$ cat config.mk
export PLATFORM = asap7
export DESIGN_NAME = gray_frame_ctrl
export DESIGN_NICKNAME = d
export VERILOG_FILES = /design/src/rtl/gray_frame_ctrl.sv
export SDC_FILE = /design/constraint.sdc
export NUM_CORES = 1
export LEC_CHECK = 0
export BUFFER_PORTS_ARGS = -buffer_cell BUFx2_ASAP7_75t_R
export CAP_MARGIN = 20
export CORE_UTILIZATION = 52
export CORNER = BC
export CTS_CLUSTER_DIAMETER = 40
export DETAILED_ROUTE_END_ITERATION = 10
export PLACE_DENSITY = 0.75
export SYNTH_ARGS = -nofsm -noshare
export SYNTH_HDL_FRONTEND = slang
export SYNTH_SLANG_ARGS = --single-unit
$ cat constraint.sdc
# times in ps, capacitances in fF
create_clock -name clk -period 230 [get_ports clk]
set_input_delay 34.5 -clock clk [delete_from_list [all_inputs] [get_ports clk]]
set_output_delay 34.5 -clock clk [all_outputs]
set_load 1 [all_outputs]
$ cat src/rtl/gray_frame_ctrl.sv
// Frame-level sequencer for the RGB-to-grayscale datapath: streams a byte-interleaved
// RGB frame into the gray unit and writes each gray result to a linear pixel address.
module gray_frame_ctrl #(
    parameter int WIDTH    = 300,
    parameter int HEIGHT   = 400,
    parameter int GRAY_LAT = 1,
    parameter int RA_W     = 19,
    parameter int WA_W     = 17
) (
    input  logic            clk,
    input  logic            rst_n,
    input  logic            start,
    input  logic            abort,
    output logic            busy,
    output logic            done,
    output logic            rgb_rd_en,
    output logic [RA_W-1:0] rgb_rd_addr,
    input  logic [7:0]      rgb_rd_data,
    output logic [7:0]      red_out,
    output logic [7:0]      green_out,
    output logic [7:0]      blue_out,
    output logic            pix_valid,
    input  logic [7:0]      gray_in,
    output logic            gray_wr_en,
    output logic [WA_W-1:0] gray_wr_addr,
    output logic [7:0]      gray_wr_data
);

    localparam int NPIX = WIDTH * HEIGHT;
    localparam logic [RA_W-1:0] RD_LAST = RA_W'(3 * NPIX - 1);
    localparam logic [WA_W-1:0] WR_LAST = WA_W'(NPIX - 1);
    localparam logic [RA_W-1:0] RD_ONE  = {{(RA_W-1){1'b0}}, 1'b1};
    localparam logic [WA_W-1:0] WR_ONE  = {{(WA_W-1){1'b0}}, 1'b1};

    typedef enum logic [1:0] {
        IDLE  = 2'd0,
        RUN   = 2'd1,
        DRAIN = 2'd2,
        DONE  = 2'd3
    } state_t;

    state_t          state_r;
    logic            clear_s;
    logic            accept_s;
    logic            last_wr_s;
    logic            tap_s;
    logic            rd_vld_r;
    logic [1:0]      phase_r;
    logic [7:0]      r_hold_r;
    logic [7:0]      g_hold_r;
    logic [WA_W-1:0] wr_cnt_r;

    // Abort only matters once a pass is under way; in IDLE it merely blocks start.
    assign clear_s   = abort && (state_r != IDLE);
    assign accept_s  = (state_r == IDLE) && start && !abort;
    assign last_wr_s = gray_wr_en && (gray_wr_addr == WR_LAST);

    // Frame sequencing FSM: read address generation, busy and done.
    always_ff @(posedge clk or negedge rst_n) begin
        if (!rst_n) begin
            state_r     <= IDLE;
            busy        <= 1'b0;
            done        <= 1'b0;
            rgb_rd_en   <= 1'b0;
            rgb_rd_addr <= {RA_W{1'b0}};
        end else if (clear_s) begin
            state_r     <= IDLE;
            busy        <= 1'b0;
            done        <= 1'b0;
            rgb_rd_en   <= 1'b0;
            rgb_rd_addr <= {RA_W{1'b0}};
        end else begin
            case (state_r)
                IDLE: begin
                    done <= 1'b0;
                    if (accept_s) begin
                        state_r     <= RUN;
                        busy        <= 1'b1;
                        rgb_rd_en   <= 1'b1;
                        rgb_rd_addr <= {RA_W{1'b0}};
                    end else begin
                        busy      <= 1'b0;
                        rgb_rd_en <= 1'b0;
                    end
                end
                RUN: begin
                    if (rgb_rd_addr == RD_LAST) begin
                        state_r   <= DRAIN;
                        rgb_rd_en <= 1'b0;
                    end else begin
                        rgb_rd_addr <= rgb_rd_addr + RD_ONE;
                    end
                end
                DRAIN: begin
                    // The last write is already on the output port; done follows it.
                    if (last_wr_s) begin
                        state_r <= DONE;
                        busy    <= 1'b0;
                        done    <= 1'b1;
                    end else begin
                        state_r <= DRAIN;
                    end
                end
                DONE: begin
                    state_r     <= IDLE;
                    done        <= 1'b0;
                    rgb_rd_addr <= {RA_W{1'b0}};
                end
                default: begin
                    state_r     <= IDLE;
                    busy        <= 1'b0;
                    done        <= 1'b0;
                    rgb_rd_en   <= 1'b0;
                    rgb_rd_addr <= {RA_W{1'b0}};
                end
            endcase
        end
    end

    // Byte-to-pixel assembly: R and G are held until B completes the pixel.
    always_ff @(posedge clk or negedge rst_n) begin
        if (!rst_n) begin
            rd_vld_r  <= 1'b0;
            phase_r   <= 2'd0;
            r_hold_r  <= 8'd0;
            g_hold_r  <= 8'd0;
            red_out   <= 8'd0;
            green_out <= 8'd0;
            blue_out  <= 8'd0;
            pix_valid <= 1'b0;
        end else if (clear_s) begin
            rd_vld_r  <= 1'b0;
            phase_r   <= 2'd0;
            r_hold_r  <= 8'd0;
            g_hold_r  <= 8'd0;
            red_out   <= 8'd0;
            green_out <= 8'd0;
            blue_out  <= 8'd0;
            pix_valid <= 1'b0;
        end else begin
            rd_vld_r  <= rgb_rd_en;
            pix_valid <= 1'b0;
            if (accept_s) begin
                phase_r <= 2'd0;
            end else if (rd_vld_r) begin
                case (phase_r)
                    2'd0: begin
                        r_hold_r <= rgb_rd_data;
                        phase_r  <= 2'd1;
                    end
                    2'd1: begin
                        g_hold_r <= rgb_rd_data;
                        phase_r  <= 2'd2;
                    end
                    2'd2: begin
                        red_out   <= r_hold_r;
                        green_out <= g_hold_r;
                        blue_out  <= rgb_rd_data;
                        pix_valid <= 1'b1;
                        phase_r   <= 2'd0;
                    end
                    default: begin
                        phase_r <= 2'd0;
                    end
                endcase
            end else begin
                phase_r <= phase_r;
            end
        end
    end

    generate
        if (GRAY_LAT == 0) begin : g_no_dly
            assign tap_s = pix_valid;
        end else begin : g_dly
            logic [GRAY_LAT-1:0] dly_r;

            // Valid delay line matching the gray unit's pipeline depth.
            always_ff @(posedge clk or negedge rst_n) begin
                if (!rst_n) begin
                    dly_r <= {GRAY_LAT{1'b0}};
                end else if (clear_s) begin
                    dly_r <= {GRAY_LAT{1'b0}};
                end else begin
                    dly_r[0] <= pix_valid;
                    for (int i = 1; i < GRAY_LAT; i++) begin
                        dly_r[i] <= dly_r[i-1];
                    end
                end
            end

            assign tap_s = dly_r[GRAY_LAT-1];
        end
    endgenerate

    // Output write port: capture gray result and assign the next linear address.
    always_ff @(posedge clk or negedge rst_n) begin
        if (!rst_n) begin
            gray_wr_en   <= 1'b0;
            gray_wr_addr <= {WA_W{1'b0}};
            gray_wr_data <= 8'd0;
            wr_cnt_r     <= {WA_W{1'b0}};
        end else if (clear_s) begin
            gray_wr_en   <= 1'b0;
            gray_wr_addr <= {WA_W{1'b0}};
            gray_wr_data <= 8'd0;
            wr_cnt_r     <= {WA_W{1'b0}};
        end else if (accept_s) begin
            gray_wr_en <= 1'b0;
            wr_cnt_r   <= {WA_W{1'b0}};
        end else if (tap_s) begin
            gray_wr_en   <= 1'b1;
            gray_wr_addr <= wr_cnt_r;
            gray_wr_data <= gray_in;
            wr_cnt_r     <= (wr_cnt_r == WR_LAST) ? wr_cnt_r : (wr_cnt_r + WR_ONE);
        end else begin
            gray_wr_en <= 1'b0;
        end
    end

endmodule
==> run metrics, run 1 <==
height of the die 14.0 µm; Via density 6.46; Net Sw Power 342 µW; routing usage on M2 22.0%; Ports 93; distinct cell type count after synthesis 34; GRT M4 Usage 2.76%; Max Fclk 4450 MHz; Yosys top cell area share 56.4%; Top Registers rgb_rd_addr: 19 flops, gray_wr_addr: 17 flops, wr_cnt_r: 17 flops; maximum vdd drop 4.30 mV; max_cap viols 0; Remaining DRCs 0; CP Data Arrival Time 261 ps; clk root buf BUFx4; TritonCTS clock tree done; fillers 744; HP Class in -> reg; chip width 14.0 µm; Routed WL 1.47 mm; Worst setup EP type flop; via count 5332; Seq/Total Area, Yosys 56.4%; post-DR wirelength/cell 1.79 µm; Slew Viols, Final 0; Cell Int Power 710 µW; RSZ-0062 raised after global routing no; RePlAce Congestion 0.566; Syn Inst Count 476; largest area contributor in the netlist DFFASRHQNx1; Clock Latency Late Sink 50 ps; First DRT Iteration DRCs 172; period utilisation layout 97.6%; Seq pwr share 44.8%; Netlist Area Pre-Place 75.3 µm²; H-tree level count 3; outcome completed; most frequent cell after synthesis DFFASRHQNx1; pwr dens 11000 mW/mm²; required time worst endpoint 267 ps; Routed Antenna Nets 0; Combinational Power Share 14.6%; hpwl dp 1.09 mm; GRT Util Overall 9.55%; total CTS buffers 9; Final setup violation count 0; Top reg by flops rgb_rd_addr; warnings from Yosys 1; Antenna diodes 0; worst slack, placed 2.61 ps; switching share of power 32.5%; Tot Pwr 1.05 mW; share of cells above drive strength 1 30.0%; crit-path max FO 3; # rows 44; GR peak layer M2; Die Area 197 µm²; skew final 4.00 ps; M3 GRT Util 18.7%; part of the power in the clock network 40.6%; Worst-path clk slew 23 ps; largest cells by area after synthesis DFFASRHQNx1 (56%), OAI22x1 (5.8%), INVx1 (5.7%); worst slew pin tran 123 ps; largest net degree at the start of global routing 50; # port buffers 92; ys flop type DFFASRHQNx1; Static Leak 44.2 nW; Hold Fails Final Rpt 0; nets@finish 753; commonest cells in the netlist DFFASRHQNx1 (112), INVx1 (98), OAI22x1 (30), AO22x1 (27), AND3x1 (20); global-route wire length before repair 2.43 mm; Setup crit start kind flop; Avg Inst Size Synth 0.158 µm²; DRT Pass-1 Iters 4; min cycle time layout 225 ps; Yosys reg bits 112; Largest register FFs 19; CP Class reg -> reg; Synth-to-Final Area Change 26.6%; initial core utilization 52.9%; Fin Hold WS 5.22 ps; Bufs on Longest Clock Path 2; GRT overflow 0; final worst-path setup slack 5.41 ps; ys async rst share 100%; vias in the first global route 5075; CTS sink cnt 112; CORE AREA 142 µm²; Rel. slew slack 61.4%; setup TNS 0 ps; post-cts resize count 0
metrics by stage:
stage	instance area, µm²	std cells	utilization [%]
after floorplan	80.2	587	-
after global placement	92.0	790	64.6
after detailed placement	92.0	790	64.6
after CTS	95.3	824	66.9
after global routing	95.4	825	67.0
final	95.4	825	67.0
per-layer routing:
layer / wire length (µm) / part of all wire (%)
M7: 0 / 0
M6: 0 / 0
M5: 60 / 4.1
M4: 143 / 9.7
M3: 741 / 50
M2: 529 / 36
critical path: stages, from the launching register on:
cell and delay (ps):
DFFASRHQNx1 46, OR5x1 36, OR5x1 38, OR5x1 36
OR4x1 29, XNOR2x1 11, AND2x4 15
power groups by stage:
stage | Combinational, mW | Sequential, mW | Clock [mW]
2_1_floorplan | 0.0990 | 0.485 | 0
3_3_place_gp | 0.144 | 0.485 | 0
3_5_place_dp | 0.145 | 0.486 | 0
4_1_cts | 0.152 | 0.471 | 0.431
5_1_grt | 0.162 | 0.473 | 0.452
6_report | 0.153 | 0.471 | 0.427
timing repair:
action / CTS / global route
endpoints found under the setup margin: 1 / 1
hold buffers: 18 / 1
cloned: 0 / 0
hold endpoints to repair: 55 / 1
pin swaps: 1 / 2
setup buffers: 1 / 0
worst paths after layout:
path,startpoint,endpoint,slack [ps],depth (start not counted)
setup / recovery,rgb_rd_addr[10]$_DFFE_PN0P_,rgb_rd_addr[18]$_DFFE_PN0P_,5,6
hold / removal,abort,done$_DFFE_PN0P_,5,3
setup reg to reg,rgb_rd_addr[10]$_DFFE_PN0P_,rgb_rd_addr[18]$_DFFE_PN0P_,5,6
hold reg to reg,g_hold_r[5]$_DFFE_PN0P_,green_out[5]$_DFFE_PN0P_,37,1
max in group asynchronous,rst_n,wr_cnt_r[10]$_DFFE_PN0P_,143,4
min in group asynchronous,rst_n,gray_wr_data[3]$_DFFE_PN0P_,14,3
cells by family after synthesis:
kind of cell,Yosys count,share of synthesized area [%]
AND/OR/NAND/NOR,120,15.2
flip-flops,112,56.4
other,1,0.0581
buffers and inverters,121,7.90
XOR/XNOR,10,2.15
AO/OA/AOI/OAI,112,18.3
cell type report:
cell class / instances / area, µm² / share of cell area (%)
Sequential cell: 112 / 42.5 / 44.5
Clock buffer: 14 / 1.81 / 1.90
Timing Repair Buffer: 155 / 12.2 / 12.8
Clock inverter: 1 / 0.0875 / 0.0917
Tie cell: 112 / 4.90 / 5.14
Tap cell: 88 / 2.57 / 2.69
Inverter: 101 / 4.48 / 4.69
Multi-Input combinational cell: 242 / 26.9 / 28.2
placed cells by master (no fill, tap or decap), types with 5 or more instances in the layout:
cell and n:
OA21x2 5, AND4x1 5, AO21x1 19, BUFx4 9
OR4x1 13, AND3x1 20, TIEHIx1 112, INVx1 97
AND2x2 14, OAI22x1 30, BUFx2 112, NAND2x1 11
OR2x2 8, DFFASRHQNx1 112, NOR2x1 13, OR5x1 7
XNOR2x2 5, AOI21x1 6, OR3x1 18, AO22x1 27
OAI21x1 18, BUFx3 40
(Power assumes the default switching activity.)
==> run 2: changes to the inputs <==
--- a/config.mk
+++ b/config.mk
@@ -7,6 +7,7 @@
 export LEC_CHECK = 0
 export BUFFER_PORTS_ARGS = -buffer_cell BUFx2_ASAP7_75t_R
 export CAP_MARGIN = 20
+export CORE_ASPECT_RATIO = 2
 export CORE_UTILIZATION = 52
 export CORNER = BC
 export CTS_CLUSTER_DIAMETER = 40
==> run 2 against run 1 <==
- sequential power about the same
- die area increased by 1.5%
- via count rose by 1.4%
- largest cell class unchanged
- sequential cell count unchanged
- critical endpoint is now rgb_rd_addr[6]$_DFFE_PN0P_
- sequential share of layout area decreased by 0.72 points
- setup slack worse by 0.13 ps
==> run metrics, run 2 (synthesis gave the netlist of run 1 again) <==
Static Leak 44.3 nW (was 44.2 nW); crit-path cells OR4x2 > BUFx6f > NOR3x1 > AND4x2 > OR3x2 > XNOR2x2 > AND2x2 (was OR5x1 > OR5x1 > OR5x1 > OR4x1 > XNOR2x1 > AND2x4); global-route wire length before repair 2.47 mm (was 2.43 mm); RSZ-0062 raised after global routing no (unchanged); Via density 6.25 (was 6.46); DRT M2 WL 503 µm (was 529 µm); Placed Cells 830 (was 790); CP delay by family, top simple AND/OR/NAND/NOR gates (unchanged); CORE AREA 142 µm² (about the same); Worst-path clk slew 25 ps (was 23 ps); HP Class in -> async (was in -> reg); Top Registers rgb_rd_addr: 19 flops, gray_wr_addr: 17 flops, wr_cnt_r: 17 flops (unchanged); most common cell after layout, fill and taps aside BUFx2; height of the die 19.0 µm (was 14.0 µm); Largest register FFs 19 (unchanged); Placement Cell Area 93.3 µm² (was 92.0 µm²); crit-path max FO 8 (was 3); # rows 62 (was 44); Die Area 200 µm² (was 197 µm²); Routed Antenna Nets 0 (unchanged); M4 WL 117 µm (was 143 µm); nets@finish 756 (was 753); chip width 10.5 µm (was 14.0 µm); total CTS buffers 9 (unchanged); post-layout instance area 96.9 µm² (was 95.4 µm²); via count 5404 (was 5332); Worst setup EP type flop (unchanged); Tot Pwr 1.04 mW (was 1.05 mW); CTS sink cnt 112 (unchanged); DR WL M3 904 µm (was 741 µm); Finished Layout Cells 865 (was 825); # port buffers 92 (unchanged); setup TNS 0 ps (unchanged); Synth-to-Final Area Change 28.7% (was 26.6%); GRT overflow 0 (unchanged); required time worst endpoint 268 ps (was 267 ps); Antenna diodes 0 (unchanged); Slew Viols, Final 0 (unchanged); post-DR wirelength/cell 1.83 µm (was 1.79 µm); Clock Latency Late Sink 51 ps (was 50 ps); GRT Util Overall 9.58% (was 9.55%); Ports 93 (unchanged); Final setup violation count 0 (unchanged); largest net degree at the start of global routing 49 (was 50); Top reg by flops rgb_rd_addr (unchanged); pwr dens 10700 mW/mm² (was 11000 mW/mm²); crit path buf inv count 1 (was 0); H-tree level count 3 (unchanged); CP Data Arrival Time 263 ps (was 261 ps); Bufs on Longest Clock Path 2 (unchanged); largest stage delay on the critical path 46 ps (about the same); TritonCTS clock tree done (unchanged); initial core utilization 53.1% (was 52.9%); Hold Fails Final Rpt 0 (unchanged); Max Fclk 4450 MHz (about the same); Remaining DRCs 0 (unchanged); CP Class reg -> reg (unchanged); vias in the first global route 5075 (unchanged); DRT Pass-1 Iters 3 (was 4); share of cells above drive strength 1 30.5% (was 30.0%); worst slack, placed 8.09 ps (was 2.61 ps); Setup crit start kind flop (unchanged); max layer used M5 (unchanged); RePlAce Congestion 0.557 (was 0.566); # Post-CTS Setup Buffers 0 (was 1); Rel. slew slack 63.0% (was 61.4%); First DRT Iteration DRCs 78 (was 172); maximum vdd drop 4.13 mV (was 4.30 mV); max_cap viols 0 (unchanged); Crit-path slowest cell DFFASRHQNx1 (unchanged); outcome completed (unchanged); worst slew pin tran 119 ps (was 123 ps); min cycle time layout 225 ps (about the same); period utilisation layout 97.7% (was 97.6%); Routed WL 1.58 mm (was 1.47 mm); clk root buf BUFx4 (unchanged); most frequent cells in the layout BUFx2 (113), DFFASRHQNx1 (112), TIEHIx1 (112) (was DFFASRHQNx1 (112), TIEHIx1 (112), BUFx2 (112)); hpwl dp 1.20 mm (was 1.09 mm); final worst-path setup slack 5.28 ps (was 5.41 ps); skew final 5.33 ps (was 4.00 ps)
## run 2: cell types whose count changed in the layout (fill, tap and decap cells not counted)
cell | before | now
CKINVDCx5p33 | 0 | 2
BUFx12 | 2 | 1
OR3x1 | 18 | 17
BUFx3 | 40 | 43
INVx4 | 1 | 2
BUFx2 | 112 | 113
BUFx8 | 2 | 1
BUFx6f | 4 | 3
OR3x2 | 0 | 1
## run 2: worst paths after layout
path,endpoint,cells after the start,from,slack [ps]
worst max-delay path,rgb_rd_addr[6]$_DFFE_PN0P_,7,rgb_rd_addr[2]$_DFFE_PN0P_,5
worst min-delay path,red_out[1]$_DFFE_PN0P_,3,rst_n,5
worst max register to register,rgb_rd_addr[6]$_DFFE_PN0P_,7,rgb_rd_addr[2]$_DFFE_PN0P_,5
worst min register to register,green_out[4]$_DFFE_PN0P_,1,g_hold_r[4]$_DFFE_PN0P_,37
max in group asynchronous,wr_cnt_r[11]$_DFFE_PN0P_,4,rst_n,171
min in group clk,state_r[1]$_DFFE_PN0P_,3,abort,5
## run 2: layout make-up
class                   instances  area [µm²]
tie cells                     112        4.90
inverters                     101        4.48
clock inverters                 4       0.816
clock buffers                  12        1.40
well taps                     124        3.62
multi-input cells             242        26.9
fillers                       768        45.0
repair buffers                158        12.4
flip-flops and latches        112        42.5
## run 2: through the flow
stage               hold WS, ps  util (%)
detailed placement         38.5      65.8
floorplan                  17.6         -
global route               2.43      68.3
finish                     4.81      68.3
CTS                        3.34      68.3
global placement           38.5      65.8
## run 2: worst reg2reg max path, delay by kind of cell (launching register included)
family                    cells  stage delay (ps)
and+or+nand+nor               5              125
buffers and inverters         1               16
DFF                           1               46
xor gates and xnor gates      1               24
## run 2: repair_timing
action	4_1_cts	5_1_grt
endpoints found under the hold margin	48	0
hold buffers	20	0
endpoints found under the setup margin	0	4
gates resized for setup	0	1
## run 2: routing by layer
layer | vias to the layer above | GRT usage [%]
M7 | - | 0
M6 | 0 | 0
M5 | 0 | 3.13
M4 | 61 | 2.27
M3 | 311 | 22.1
M2 | 3028 | 18.8
M1 | 2004 | -
## run 2: power by group
| group | total (mW) | switching (mW) | internal (mW) |
|---|---|---|---|
| registers | 0.472 | 0.0199 | 0.452 |
| logic | 0.156 | 0.0973 | 0.0583 |
| clock network | 0.413 | 0.250 | 0.163 |
| total | 1.04 | 0.367 | 0.673 |
